===== src/rtl/mdu_iter.sv =====
// Purpose : iterative mult/multu/div/divu unit with architectural HI/LO and mthi/mtlo writes.
// Latency : busy for WIDTH+1 cycles after the start edge; done pulses with new HI/LO one cycle later.
// Backpr. : start is dropped for every Op while busy; mthi/mtlo complete in one edge when idle.
module mdu_iter #(
   parameter int WIDTH = 32
) (
   input  logic             clk,
   input  logic             rst_n,
   input  logic             start,
   input  logic [2:0]       Op,
   input  logic [WIDTH-1:0] A,
   input  logic [WIDTH-1:0] B,
   output logic             busy,
   output logic             done,
   output logic [WIDTH-1:0] HI,
   output logic [WIDTH-1:0] LO
);

   localparam int            CW       = (WIDTH > 1) ? $clog2(WIDTH) : 1;
   localparam logic [CW-1:0] CNT_LAST = CW'(WIDTH - 1);

   typedef enum logic [1:0] {
      S_IDLE = 2'd0,
      S_CALC = 2'd1,
      S_FIX  = 2'd2
   } state_t;

   state_t state, state_nxt;

   logic [CW-1:0]    cnt;
   logic             is_div_q;   // latched op class: 1 = divide, 0 = multiply
   logic             neg_q;      // negate product / quotient in FIX
   logic             neg_r;      // negate remainder in FIX (dividend was negative)
   logic             div0_q;     // divisor was zero
   logic [WIDTH-1:0] a_q;        // raw dividend, returned in HI on divide by zero
   logic [WIDTH-1:0] opnd_q;     // multiplicand or divisor magnitude
   logic [WIDTH-1:0] acc_hi;     // partial product high half / partial remainder
   logic [WIDTH-1:0] acc_lo;     // multiplier shifting out / dividend shifting out, quotient shifting in

   // Request decode: only Op 0xx starts an iteration, 100/101 are register moves.
   logic accept_calc, accept_move;
   assign accept_calc = start && (state == S_IDLE) && !Op[2];
   assign accept_move = start && (state == S_IDLE) && Op[2] && !Op[1];

   // Signed ops (Op[0]==0) work on magnitudes; the most negative value maps onto itself as unsigned.
   logic             op_signed, a_neg, b_neg;
   logic [WIDTH-1:0] a_mag, b_mag;
   assign op_signed = !Op[0];
   assign a_neg     = op_signed && A[WIDTH-1];
   assign b_neg     = op_signed && B[WIDTH-1];
   assign a_mag     = a_neg ? -A : A;
   assign b_mag     = b_neg ? -B : B;

   // Shift-add step: add multiplicand when the current multiplier bit is set, then shift right.
   logic [WIDTH:0] mul_sum;
   assign mul_sum = {1'b0, acc_hi} + (acc_lo[0] ? {1'b0, opnd_q} : '0);

   // Restoring-division step: bring in the next dividend bit, subtract when it fits.
   logic [WIDTH:0]   div_shift;
   logic             div_ge;
   logic [WIDTH-1:0] div_sub;
   assign div_shift = {acc_hi, acc_lo[WIDTH-1]};
   assign div_ge    = div_shift >= {1'b0, opnd_q};
   assign div_sub   = div_shift[WIDTH-1:0] - opnd_q;  // only used when it fits, so the top bit is zero

   // Sign correction applied on the way into HI/LO.
   logic [2*WIDTH-1:0] prod, prod_fix;
   logic [WIDTH-1:0]   quo_fix, rem_fix;
   assign prod     = {acc_hi, acc_lo};
   assign prod_fix = neg_q ? -prod : prod;
   assign quo_fix  = neg_q ? -acc_lo : acc_lo;
   assign rem_fix  = neg_r ? -acc_hi : acc_hi;

   assign busy = (state != S_IDLE);

   // State register.
   always_ff @(posedge clk or negedge rst_n) begin
      if (!rst_n) state <= S_IDLE;
      else        state <= state_nxt;
   end

   // Next-state logic: IDLE -> CALC for WIDTH edges -> FIX for one edge -> IDLE.
   always_comb begin
      state_nxt = state;
      case (state)
         S_IDLE:  if (accept_calc) state_nxt = S_CALC;
         S_CALC:  if (cnt == CNT_LAST) state_nxt = S_FIX;
         S_FIX:   state_nxt = S_IDLE;
         default: state_nxt = S_IDLE;
      endcase
   end

   // Operand capture and one iteration per CALC edge.
   always_ff @(posedge clk or negedge rst_n) begin
      if (!rst_n) begin
         cnt      <= '0;
         is_div_q <= 1'b0;
         neg_q    <= 1'b0;
         neg_r    <= 1'b0;
         div0_q   <= 1'b0;
         a_q      <= '0;
         opnd_q   <= '0;
         acc_hi   <= '0;
         acc_lo   <= '0;
      end else if (accept_calc) begin
         cnt      <= '0;
         is_div_q <= Op[1];
         neg_q    <= a_neg ^ b_neg;
         neg_r    <= a_neg;
         div0_q   <= (B == '0);
         a_q      <= A;
         acc_hi   <= '0;
         if (Op[1]) begin
            acc_lo <= a_mag;
            opnd_q <= b_mag;
         end else begin
            acc_lo <= b_mag;
            opnd_q <= a_mag;
         end
      end else if (state == S_CALC) begin
         cnt <= cnt + 1'b1;
         if (!is_div_q) begin
            acc_hi <= mul_sum[WIDTH:1];
            acc_lo <= {mul_sum[0], acc_lo[WIDTH-1:1]};
         end else begin
            acc_hi <= div_ge ? div_sub : div_shift[WIDTH-1:0];
            acc_lo <= {acc_lo[WIDTH-2:0], div_ge};
         end
      end
   end

   // Architectural HI/LO: written only by FIX or an idle mthi/mtlo; done marks a FIX write.
   always_ff @(posedge clk or negedge rst_n) begin
      if (!rst_n) begin
         done <= 1'b0;
         HI   <= '0;
         LO   <= '0;
      end else begin
         done <= (state == S_FIX);
         if (state == S_FIX) begin
            if (!is_div_q) begin
               {HI, LO} <= prod_fix;
            end else if (div0_q) begin
               HI <= a_q;
               LO <= '1;
            end else begin
               HI <= rem_fix;
               LO <= quo_fix;
            end
         end else if (accept_move) begin
            if (Op[0]) LO <= A;
            else       HI <= A;
         end
      end
   end

endmodule


===== config.mk =====
export PLATFORM = asap7
export DESIGN_NAME = mdu_iter
export DESIGN_NICKNAME = d
export VERILOG_FILES = /design/src/rtl/mdu_iter.sv
export SDC_FILE = /design/constraint.sdc
export NUM_CORES = 1
export LEC_CHECK = 0
export BUFFER_PORTS_ARGS = -buffer_cell BUFx2_ASAP7_75t_R
export CORE_MARGIN = 1
export CORE_UTILIZATION = 55
export CORNER = TC
export DETAILED_ROUTE_END_ITERATION = 16
export PLACE_DENSITY = 0.78
export SLEW_MARGIN = 20
export SYNTH_ARGS = -nofsm -noshare
export SYNTH_HDL_FRONTEND = slang
export SYNTH_SLANG_ARGS = --single-unit

===== constraint.sdc =====
# times in ps, capacitances in fF
create_clock -name clk -period 1610 [get_ports clk]
set_input_delay 241.5 -clock clk [delete_from_list [all_inputs] [get_ports clk]]
set_output_delay 241.5 -clock clk [all_outputs]
set_load 1 [all_outputs]

[Yosys cells after proc, flatten, opt, wreduce, memory -nomap -nowiden]
Index checks and enable logic that the tools add are counted.
Operators by class
  reduce and logical (&&, ||, !) cells: 18
  $lt $le $gt $ge: 1
  equal/unequal tests: 6
  multiplexer cells: 30
  add/subtract/negate cells: 8
  bitwise gates (word level): 1
Operators by type and width (count)
  $mux W32: 24
  $neg A32 Y32: 4
  $mux W64: 1
  $neg A64 Y64: 1
  $add A32 B32 Y33: 1
  $ge A33 B32 Y1: 1
  $logic_not A32 Y1: 1
  $sub A32 B32 Y32: 1
  $mux W5: 2
  $reduce_bool A2 Y1: 4
  $logic_and A1 B1 Y1: 6
  $reduce_and A2 Y1: 3
  $add A5 B1 Y5 const B: 1
  $eq A5 B5 Y1 const B: 1
  $mux W2: 2
  $ne A2 B2 Y1 const B: 2
  $pmux W2 S2: 1
  $logic_not A1 Y1: 3
  $eq A2 B1 Y1 const B: 1
  $eq A2 B2 Y1 const B: 1
  $logic_not A2 Y1: 1
  $ne A2 B1 Y1 const B: 1
  $xor A1 B1 Y1: 1
Storage, ports and cells
  flip-flop bits (word level): 204
  word-level logic and storage cells: 77
  bits of input ports: 70
  output and inout bits: 66

[Depth between registers and ports, before layout]
Gate-level depths: netlist of the first run.
  depth in word-level cells: 6
  gate-level depth with buffers: 19
  gate-level depth less buffers: 12

[Least setup slack after synthesis of the first run]
OpenSTA, ideal clock, no wires.
  path type: input to register
  start point: input port B[4]
  end point: register acc_lo[31]
  stages: 10
  arrival time: 616.6 ps
  setup time: 20.7 ps
  slack: 972.8 ps
  required time: 1589.3 ps
  cells stage by stage: OR5x1 -> OR4x1 -> OR4x1 -> OR4x1 -> OR5x1 -> OR3x1 -> AO21x1 -> NOR2x1 -> OR3x1 -> OA211x2
Between the ends
  longest elaborated chain between the ends: 4
RTL lines
  start, declared: RTL line 12  | input logic [WIDTH-1:0] B,
  $neg A32 Y32: RTL line 52  | assign b_mag = b_neg ? -B : B;
  $mux W32: RTL line 52
  $mux W32: RTL line 113  | if (Op[1]) begin
  $mux W32: RTL line 105  | end else if (accept_calc) begin
  end signal, assigned: RTL line 114  | acc_lo <= a_mag;
  end signal, assigned: RTL line 117  | acc_lo <= b_mag;
  end signal, assigned: RTL line 124  | acc_lo <= {mul_sum[0], acc_lo[WIDTH-1:1]};
  end, declared: RTL line 38  | logic [WIDTH-1:0] acc_lo;
No other way between the ends.
A chain may end at the register's enable or synchronous reset.

[Worst setup path after layout of the first run]
  start point: register acc_hi[3]
  end point: register acc_hi[11]
Between the ends
  longest elaborated chain between the ends: 5
  elaborated cells between the ends (all ways): 7
  classes of those cells: add/sub (2); order compare (1); mux (4)
RTL lines
  start, declared: RTL line 37  | logic [WIDTH-1:0] acc_hi;
  start signal, assigned: RTL line 123  | acc_hi <= mul_sum[WIDTH:1];
  start signal, assigned: RTL line 126  | acc_hi <= div_ge ? div_sub : div_shift[WIDTH-1:0];
  $sub A32 B32 Y32 or $ge A33 B32 Y1 (tied branches): RTL line 64, 63
  $mux W32: RTL line 126
  $mux W32 (*): RTL line 122  | if (!is_div_q) begin
  $mux W32 (*): RTL line 120  | end else if (state == S_CALC) begin
  $mux W32 (*): RTL line 105
Every way passes the cells marked *; elsewhere a longest branch is shown, timed or not. The select of a mux whose other input is x is not followed.

==> results of run 1 <==
## cell usage in the layout (no fill, tap or decap), types with 7 or more instances in the layout
cell type / instances
XNOR2x2: 263
XOR2x2: 23
OR2x2: 86
AO31x2: 7
OA211x2: 110
MAJx2: 27
DFFASRHQNx1: 204
AOI211x1: 7
BUFx3: 17
OAI21x1: 22
OA33x2: 8
AO22x1: 11
NOR2x1: 124
NAND2x1: 130
BUFx2: 135
NOR3x1: 13
OA21x2: 129
AND2x2: 185
AOI22x1: 35
TIEHIx1: 204
AND3x1: 89
BUFx16f: 14
OR4x1: 37
OR3x1: 86
OR5x1: 19
INVx1: 172
AO21x1: 288
AO32x1: 32
AOI21x1: 65
AO222x2: 16
OA22x2: 11
AND5x1: 14
AND4x1: 33
AO221x1: 28
## layer usage
| layer | global-route usage | up-vias |
|---|---|---|
| M1 | - | 8931 |
| M2 | 0.3390 | 14070 |
| M3 | 0.3182 | 2495 |
| M4 | 0.04229 | 249 |
| M5 | 0.03412 | 4 |
| M6 | 0 | 0 |
| M7 | 0 | - |
## report_power, final
part	switching (mW)	total [mW]	internal, mW
Combinational	0.567	1.29	0.722
Sequential	0.146	0.407	0.261
Clock	0.0606	0.125	0.0644
## sequential cells by signal, indices dropped and copies added, names as in the netlist
name,count
HI,32
LO,32
a_q,32
acc_hi,32
acc_lo,32
cnt,5
div0_q,1
done,1
is_div_q,1
neg_q,1
neg_r,1
opnd_q,32
state,2
## stage by stage
step	utilization	power, mW
3_3_place_gp	0.5785	1.653
5_1_grt	0.5920	1.865
4_1_cts	0.5880	1.792
3_5_place_dp	0.5785	1.667
2_1_floorplan	-	1.517
6_report	0.5920	1.821
## area by class of cell
class | instances | area share
timing repair buffer | 162 | 0.04271
tap | 174 | 0.01536
clock inverter | 5 | 0.001412
clock buffer | 18 | 0.01461
multi-input combinational | 1921 | 0.6419
tie | 204 | 0.02700
inverter | 173 | 0.02294
sequential | 204 | 0.2340
## worst max-delay path: stages (launching register included)
cell and delay [ps]:
DFFASRHQNx1 109, INVx1 67, AO22x1 40, AO32x1 25, AO21x1 35, AO32x1 37
OA22x2 31, AO21x1 118, AND3x1 56, XNOR2x2 36, AO222x2 41
## cells by family (layout without fill, tap and decap cells)
family	Yosys count	count (layout)	share of synthesized area
adder cells (fa/ha/maj)	29	29	0.01264
XOR/XNOR	287	287	0.1473
AND/OR/NAND/NOR	819	819	0.2393
AO/OA/AOI/OAI	786	786	0.2794
flip-flops	204	204	0.2475
other	1	204	0.0001400
buffers and inverters	384	358	0.07367
## worst max-delay path by stage
stage | to | slack (ps) | cells past startpoint
global placement | acc_lo[31]$_DFFE_PN0P_ | 923 | 11
finish | acc_hi[11]$_DFFE_PN0P_ | 990 | 10
CTS | acc_lo[31]$_DFFE_PN0P_ | 1006 | 11
floorplan | acc_lo[31]$_DFFE_PN0P_ | 973 | 10
detailed placement | acc_lo[31]$_DFFE_PN0P_ | 920 | 11
global route | acc_hi[8]$_DFFE_PN0P_ | 987 | 10
==> impl_metrics.toml, run 1 <==
[status]
status = "finished clean"

[synth]
synth.yosys.seq_area_share = 0.2475
synth.distinct_cells = 41
syn_area_per_cell_um2 = 0.1245
synth.most_common_cell = "AO21x1"
netlist_area_um2 = 312.5
synth_area_leaders = "DFFASRHQNx1 25%, XNOR2x2 13%, AO21x1 8.1%, AND2x2 5.2%, BUFx2 4.8%"
synthFlopType = "DFFASRHQNx1"
yosys.area.top_type_share = 0.2475
postSynth.asyncResetShare = 1.000
yosys_register_bits = 204
synth_top_area_cell = "DFFASRHQNx1"
synthCells = 2510
synth_common_cells = "288 x AO21x1, 263 x XNOR2x2, 206 x BUFx2"
yosys_warnings = 1

[critical_path]
startpoint = "acc_hi[3]$_DFFE_PN0P_"
worstPathMaxFanout = 31
worst_setup_path_start_kind = "flop"
worst_r2r_path_depth = 10
ff2ff_setup_slack_ps = 990
cp.required_ps = 1686
r2r-end = "acc_hi[11]$_DFFE_PN0P_"
worst_setup_path_end_kind = "flop"
timing.rr.start = "acc_hi[3]$_DFFE_PN0P_"
critical_path_class = "reg2reg"
cp.arrival_ps = 696

[floorplan]
die_area_um2 = 667.5
ios = 136
coreArea_um2 = 558.1
die_height_um = 25.84
fp-row-count = 87
start_util = 0.5599
die_w_um = 25.84

[placement]
dp_cells = 2831
dpl.hpwl_um = 6491
placed_area_um2 = 322.9
port_buffers = 135
place_ws_ps = 920.0
place_congestion = 0.6226

[timing]
clock.fmax_mhz = 1614
skew_ps = 10.13
slew_headroom = 0.2017
drv_slew = 0
rsz0062_at_grt = "false"
tightest_slew_ps = 255.5
tns_ps = 0
hold_viol = 0
whs_ps = 66.58
final.min_clock_period_ps = 619.6
finalCritPeriodShare = 0.3849
setup_viol = 0
fin_ws_ps = 990.4

[finish]
layout-drive-gt1-share = 0.3956
final_cells = 2861
nFillCells = 2920
syn_to_final_growth_pct = 5.734
multiInputGateArea_um2 = 212.1
seq_area_um2 = 77.33
fin_nets = 2752
diodes = 0
final_area_um2 = 330.4

[detailed_routing]
dr.pass1.iters = 4
wl_per_cell_um = 3.066
dr_wl_m3_um = 4418
drt-total-wl_um = 8773
route.detailed.drc = 0
topRoutingLayerUsed = "M6"
viasPerCell = 9.001
drt-initial-drc-count = 803
ant_nets = 0
routed-via-count = 25750
wl_m2_um = 2680
m4_wirelength_um = 1353

[grt]
grt_max_degree = 126
overflow = 0
grt_pass1_wl_um = 12740
track_usage = 0.1510
grt_pass1_vias = 22160

[clock_network]
cts_root_buf = "BUFx8"
clock_latency_ps = 88
cts_resized = 0
cts_hold_buf = 0
cts_tree = "built"
cts.sinks = 204
h-tree-depth = 1
clk_path_buf_depth = 3
cts_setup_buffers = 0
cts_buffers = 14
clk_pin_slew_worst_paths_ps = 20

[min_path]
holdPathStages = 1
hold_class = "reg2reg"
holdCritStartpoint = "cnt[4]$_DFFE_PN0P_"
min_to = "state[1]$_DFFE_PN0P_"

[pwr]
power_density_nw_per_um2 = 5510
p_leak_nw = 243.4
ir_drop_mv = 2.158

[flow_run]
cap_violations = 0
No activity file was read; power rests on OpenSTA's default activity.
==> run 2, diff against run 1 <==
==> constraint.sdc (replaced) <==
# times in ps, capacitances in fF
create_clock -name clk -period 580 [get_ports clk]
set_input_delay 87 -clock clk [delete_from_list [all_inputs] [get_ports clk]]
set_output_delay 87 -clock clk [all_outputs]
set_load 1 [all_outputs]
==> run 2 against run 1 <==
Core utilization rose by 0.78 points. Worst setup slack got worse by 960 ps. Combinational power rose to 3.0 times the previous value. Sequential share of layout area fell by 0.30 points. Critical path depth rose by 1. Worst hold slack got worse by 64 ps. Sequential power rose by 140%. Non-clock buffer count rose by 60. Die area did not move. Register-to-register slack got worse by 960 ps. Power rose to 2.8 times the previous value. Clock power rose to 2.6 times the previous value.
==> impl_metrics.toml, run 2 (synthesis results as in run 1) <==
[critical_path]
cp.arrival_ps = 621
cp.required_ps = 655
worst_setup_path_start_kind = "flop"
timing.rr.start = "acc_lo[0]$_DFFE_PN0P_"
worstPathMaxFanout = 117
startpoint = "acc_lo[0]$_DFFE_PN0P_"
ff2ff_setup_slack_ps = 34
worst_setup_path_end_kind = "flop"
critical_path_class = "reg2reg"

[grt]
grt_pass1_vias = 22190
overflow = 0
grt_pass1_wl_um = 12900
track_usage = 0.1533
grt_max_degree = 118

[clock_network]
clk_pin_slew_worst_paths_ps = 16
cts_resized = 0
clock_latency_ps = 89
cts_hold_buf = 0
clk_path_buf_depth = 3
h-tree-depth = 1
cts_buffers = 14
cts_tree = "built"
cts.sinks = 204
cts_root_buf = "BUFx8"
cts_setup_buffers = 0

[timing]
hold_viol = 0
slew_headroom = 0.2768
skew_ps = 10.76
drv_slew = 0
tightest_slew_ps = 231.4
finalCritPeriodShare = 0.9420
tns_ps = 0
rsz0062_at_grt = "false"
clock.fmax_mhz = 1830
setup_viol = 0
final.min_clock_period_ps = 546.4

[floorplan]
die_w_um = 25.84
start_util = 0.5599
die_area_um2 = 667.5
coreArea_um2 = 558.1
ios = 136
die_height_um = 25.84
fp-row-count = 87

[finish]
layout_common_cells = "288 x AO21x1, 263 x XNOR2x2, 204 x DFFASRHQNx1, 204 x TIEHIx1, 185 x AND2x2"
mostFrequentLayoutCell = "AO21x1"
diodes = 0
nFillCells = 2874
seq_area_um2 = 77.33
layout-drive-gt1-share = 0.4088
syn_to_final_growth_pct = 7.124
multiInputGateArea_um2 = 212.1
fin_nets = 2812

[detailed_routing]
wl_m2_um = 2699
drt-total-wl_um = 8881
m4_wirelength_um = 1466
dr.pass1.iters = 6
viasPerCell = 8.917
dr_wl_m3_um = 4351
drt-initial-drc-count = 873
ant_nets = 0
routed-via-count = 26050
route.detailed.drc = 0
wl_per_cell_um = 3.040

[status]
status = "finished clean"

[min_path]
hold_class = "in2async"

[pwr]
totalPowerFinal_mw = 5.129
ir_drop_mv = 4.204
power_density_nw_per_um2 = 15320
p_leak_nw = 247.7

[placement]
port_buffers = 135
dpl.hpwl_um = 6781
place_congestion = 0.6462

[flow_run]
cap_violations = 0
-- run 2: path summary, 6_finish.rpt --
kind / end / cells after the start
worst max register to register: acc_hi[30]$_DFFE_PN0P_ / 11
min in group clk: a_q[0]$_DFFE_PN0P_ / 2
worst min register to register: state[1]$_DFFE_PN0P_ / 1
worst min-delay path: LO[8]$_DFFE_PN0P_ / 1
max in group asynchronous: acc_hi[30]$_DFFE_PN0P_ / 3
worst max-delay path: acc_hi[30]$_DFFE_PN0P_ / 11
-- run 2: final cells by class --
type / instances / share of cell area
clock buffers: 16 / 0.01254
well taps: 174 / 0.01516
tie cells: 204 / 0.02665
clock inverters: 7 / 0.002657
repair buffers: 222 / 0.05575
flip-flops and latches: 204 / 0.2310
inverters: 173 / 0.02265
multi-input cells: 1921 / 0.6336
-- run 2: where the power goes --
part	total (mW)	internal [mW]	switching (mW)	leakage, nW
clock	0.325	0.159	0.166	7.36
combinational	3.82	2.06	1.76	204
sequential	0.986	0.723	0.263	36.8
-- run 2: layer usage --
layer | part of all wire | GRT usage
M7 | 0 | 0
M6 | 0.00045 | 0
M5 | 0.040 | 0.03946
M4 | 0.17 | 0.05093
M3 | 0.49 | 0.3153
M2 | 0.30 | 0.3421
-- run 2: through the flow --
step | instances | area, µm² | worst slack (ps) | utilization | hold WS (ps)
after floorplan | 2713 | 321.7 | 3.193 | - | 61.82
after global placement | 2895 | 329.0 | 50.32 | 0.5894 | 64.40
after detailed placement | 2895 | 329.0 | 49.13 | 0.5894 | 65.41
after CTS | 2918 | 334.0 | 63.46 | 0.5985 | 15.24
after global routing | 2921 | 334.8 | 49.90 | 0.5998 | 1.989
final | 2921 | 334.8 | 33.64 | 0.5998 | 2.363
-- run 2: worst max-delay path, cell delays in order, from the launching register on --
cell and delay [ps]:
DFFASRHQNx1 76, BUFx24 47, OA21x2 52, OR4x1 53, OA31x2 29, OA31x2 26
OA21x2 25, OR5x1 49, AND3x1 25, OA31x2 28, XNOR2x2 27, AO222x2 41
==> run 3, diff against run 2 <==
--- a/config.mk
+++ b/config.mk
@@ -10,8 +10,8 @@
 export CORE_UTILIZATION = 55
 export CORNER = TC
 export DETAILED_ROUTE_END_ITERATION = 16
-export PLACE_DENSITY = 0.78
-export SLEW_MARGIN = 20
+export PLACE_DENSITY = 0.84
 export SYNTH_ARGS = -nofsm -noshare
 export SYNTH_HDL_FRONTEND = slang
 export SYNTH_SLANG_ARGS = --single-unit
+export TNS_END_PERCENT = 1
==> run 3 against run 2 <==
Worst setup slack improved by 23 ps. Non-clock buffer count unchanged. First-iteration DRC count grew 7.6%. Power grew 0.29%. Critical endpoint is now acc_hi[25]$_DFFE_PN0P_. Sequential power hardly changed. Routed wire length down 1.2%. Largest power group unchanged.
==> impl_metrics.toml, run 3 (synthesis results as in run 1) <==
[grt]
track_usage = 0.1519
overflow = 0
grt_pass1_vias = 22700
grt_max_degree = 86
grt_pass1_wl_um = 12870

[floorplan]
ios = 136
die_height_um = 25.84
coreArea_um2 = 558.1
start_util = 0.5599
die_area_um2 = 667.5
die_w_um = 25.84
fp-row-count = 87

[critical_path]
cp.arrival_ps = 598
worst_setup_path_start_kind = "flop"
r2r-end = "acc_hi[25]$_DFFE_PN0P_"
startpoint = "acc_lo[0]$_DFFE_PN0P_"
timing.rr.start = "acc_lo[0]$_DFFE_PN0P_"
worstPathMaxFanout = 63
cp_top_family = "compound AO/OA/AOI/OAI gates"
worstPathCellList = "BUFx6f, INVx1, BUFx3, OA21x2, OR3x1, AO21x1, OR3x1, OA211x2, OR4x1, AND3x1, XNOR2x2, AO222x2"
worst_r2r_path_depth = 12
cpMostUsedCell = "OR3x1"
cp.required_ps = 655
critical_path_class = "reg2reg"
cp_num_buf_inv = 3
ff2ff_setup_slack_ps = 57
critPathMaxStageDelay_ps = 79
slowest_stage = "DFFASRHQNx1"
worst_setup_path_end_kind = "flop"

[placement]
dpl.hpwl_um = 6690
port_buffers = 135
place_congestion = 0.6399
place_ws_ps = 49.41

[clock_network]
cts_tree = "built"
clock_latency_ps = 90
cts_buffers = 14
cts_hold_buf = 0
clk_path_buf_depth = 3
cts.sinks = 204
cts_root_buf = "BUFx8"
cts_setup_buffers = 0
h-tree-depth = 1
clk_pin_slew_worst_paths_ps = 17
cts_resized = 0

[detailed_routing]
wl_per_cell_um = 3.003
viasPerCell = 8.980
ant_nets = 0
routed-via-count = 26240
drt-total-wl_um = 8776
dr.pass1.iters = 7
drt-initial-drc-count = 939
route.detailed.drc = 0

[timing]
finalCritPeriodShare = 0.9015
fin_ws_ps = 57.11
hold_viol = 0
slew_headroom = 0.1676
drv_slew = 0
skew_ps = 10.89
tns_ps = 0
tightest_slew_ps = 266.4
final.min_clock_period_ps = 522.9
rsz0062_at_grt = "false"
clock.fmax_mhz = 1912
setup_viol = 0

[finish]
layout_common_cells = "288 x AO21x1, 263 x XNOR2x2, 204 x DFFASRHQNx1, 204 x TIEHIx1, 185 x AND2x2"
post-route-util = 0.6001
diodes = 0
layout-drive-gt1-share = 0.4090
mostFrequentLayoutCell = "AO21x1"
nFillCells = 2743
fin_nets = 2812
syn_to_final_growth_pct = 7.166

[pwr]
p_sw_frac = 0.4261
p_leak_nw = 247.0
seq_power_share = 0.195
clockPowerShare = 0.068
power_density_nw_per_um2 = 15360
combPwrFrac = 0.737
ir_drop_mv = 5.298
power.switching_mw = 2.192
intPower_mw = 2.952

[status]
status = "finished clean"

[min_path]
hold_class = "in2async"

[flow_run]
cap_violations = 0
[run 3: per-layer routing]
metal  wire length [µm]  track usage
M5                  378      0.03904
M2                 2504       0.3290
M3                 4352       0.3176
M6                    5            0
M4                 1536      0.05433
M7                    0            0
[run 3: power groups by stage]
stage	Sequential (mW)	Clock, mW	Combinational, mW
after detailed placement	1.00	0	3.72
after global routing	1.01	0.362	3.89
final	1.00	0.352	3.79
after global placement	0.997	0	3.67
after floorplan	0.874	0	3.34
after CTS	0.994	0.348	3.73
[run 3: worst reg2reg max path: stages, from the launching register on]
cell and delay, ps:
DFFASRHQNx1 79, BUFx6f 47, INVx1 60, BUFx3 38, OA21x2 26, OR3x1 36, AO21x1 31, OR3x1 31
OA211x2 40, OR4x1 42, AND3x1 19, XNOR2x2 26, AO222x2 38
[run 3: layout make-up]
type	instances	area, µm²	share of cell area
inverter	173	7.582	0.02264
clock inverter	6	1.327	0.003962
tap	174	5.074	0.01515
sequential	204	77.33	0.2309
timing repair buffer	222	17.85	0.05329
tie	204	8.923	0.02664
clock buffer	18	4.709	0.01406
multi-input combinational	1921	212.1	0.6333
[run 3: metrics by stage]
stage / hold slack (ps) / cells / area (µm²) / power [mW]
6_report: 8.356 / 2922 / 334.9 / 5.144
5_1_grt: 9.186 / 2922 / 334.9 / 5.262
4_1_cts: 16.91 / 2922 / 334.9 / 5.075
3_5_place_dp: 66.17 / 2898 / 328.9 / 4.721
3_3_place_gp: 65.64 / 2898 / 328.9 / 4.670
2_1_floorplan: 61.82 / 2713 / 321.7 / 4.218
[run 3: worst max-delay path by stage]
stage          slack, ps  cells after the start                      to
2_1_floorplan          3                     19  acc_hi[25]$_DFFE_PN0P_
3_3_place_gp          52                     11  acc_lo[31]$_DFFE_PN0P_
3_5_place_dp          49                     11  acc_lo[31]$_DFFE_PN0P_
4_1_cts               74                     12  acc_hi[25]$_DFFE_PN0P_
5_1_grt               55                     12  acc_hi[25]$_DFFE_PN0P_
6_report              57                     12  acc_hi[25]$_DFFE_PN0P_
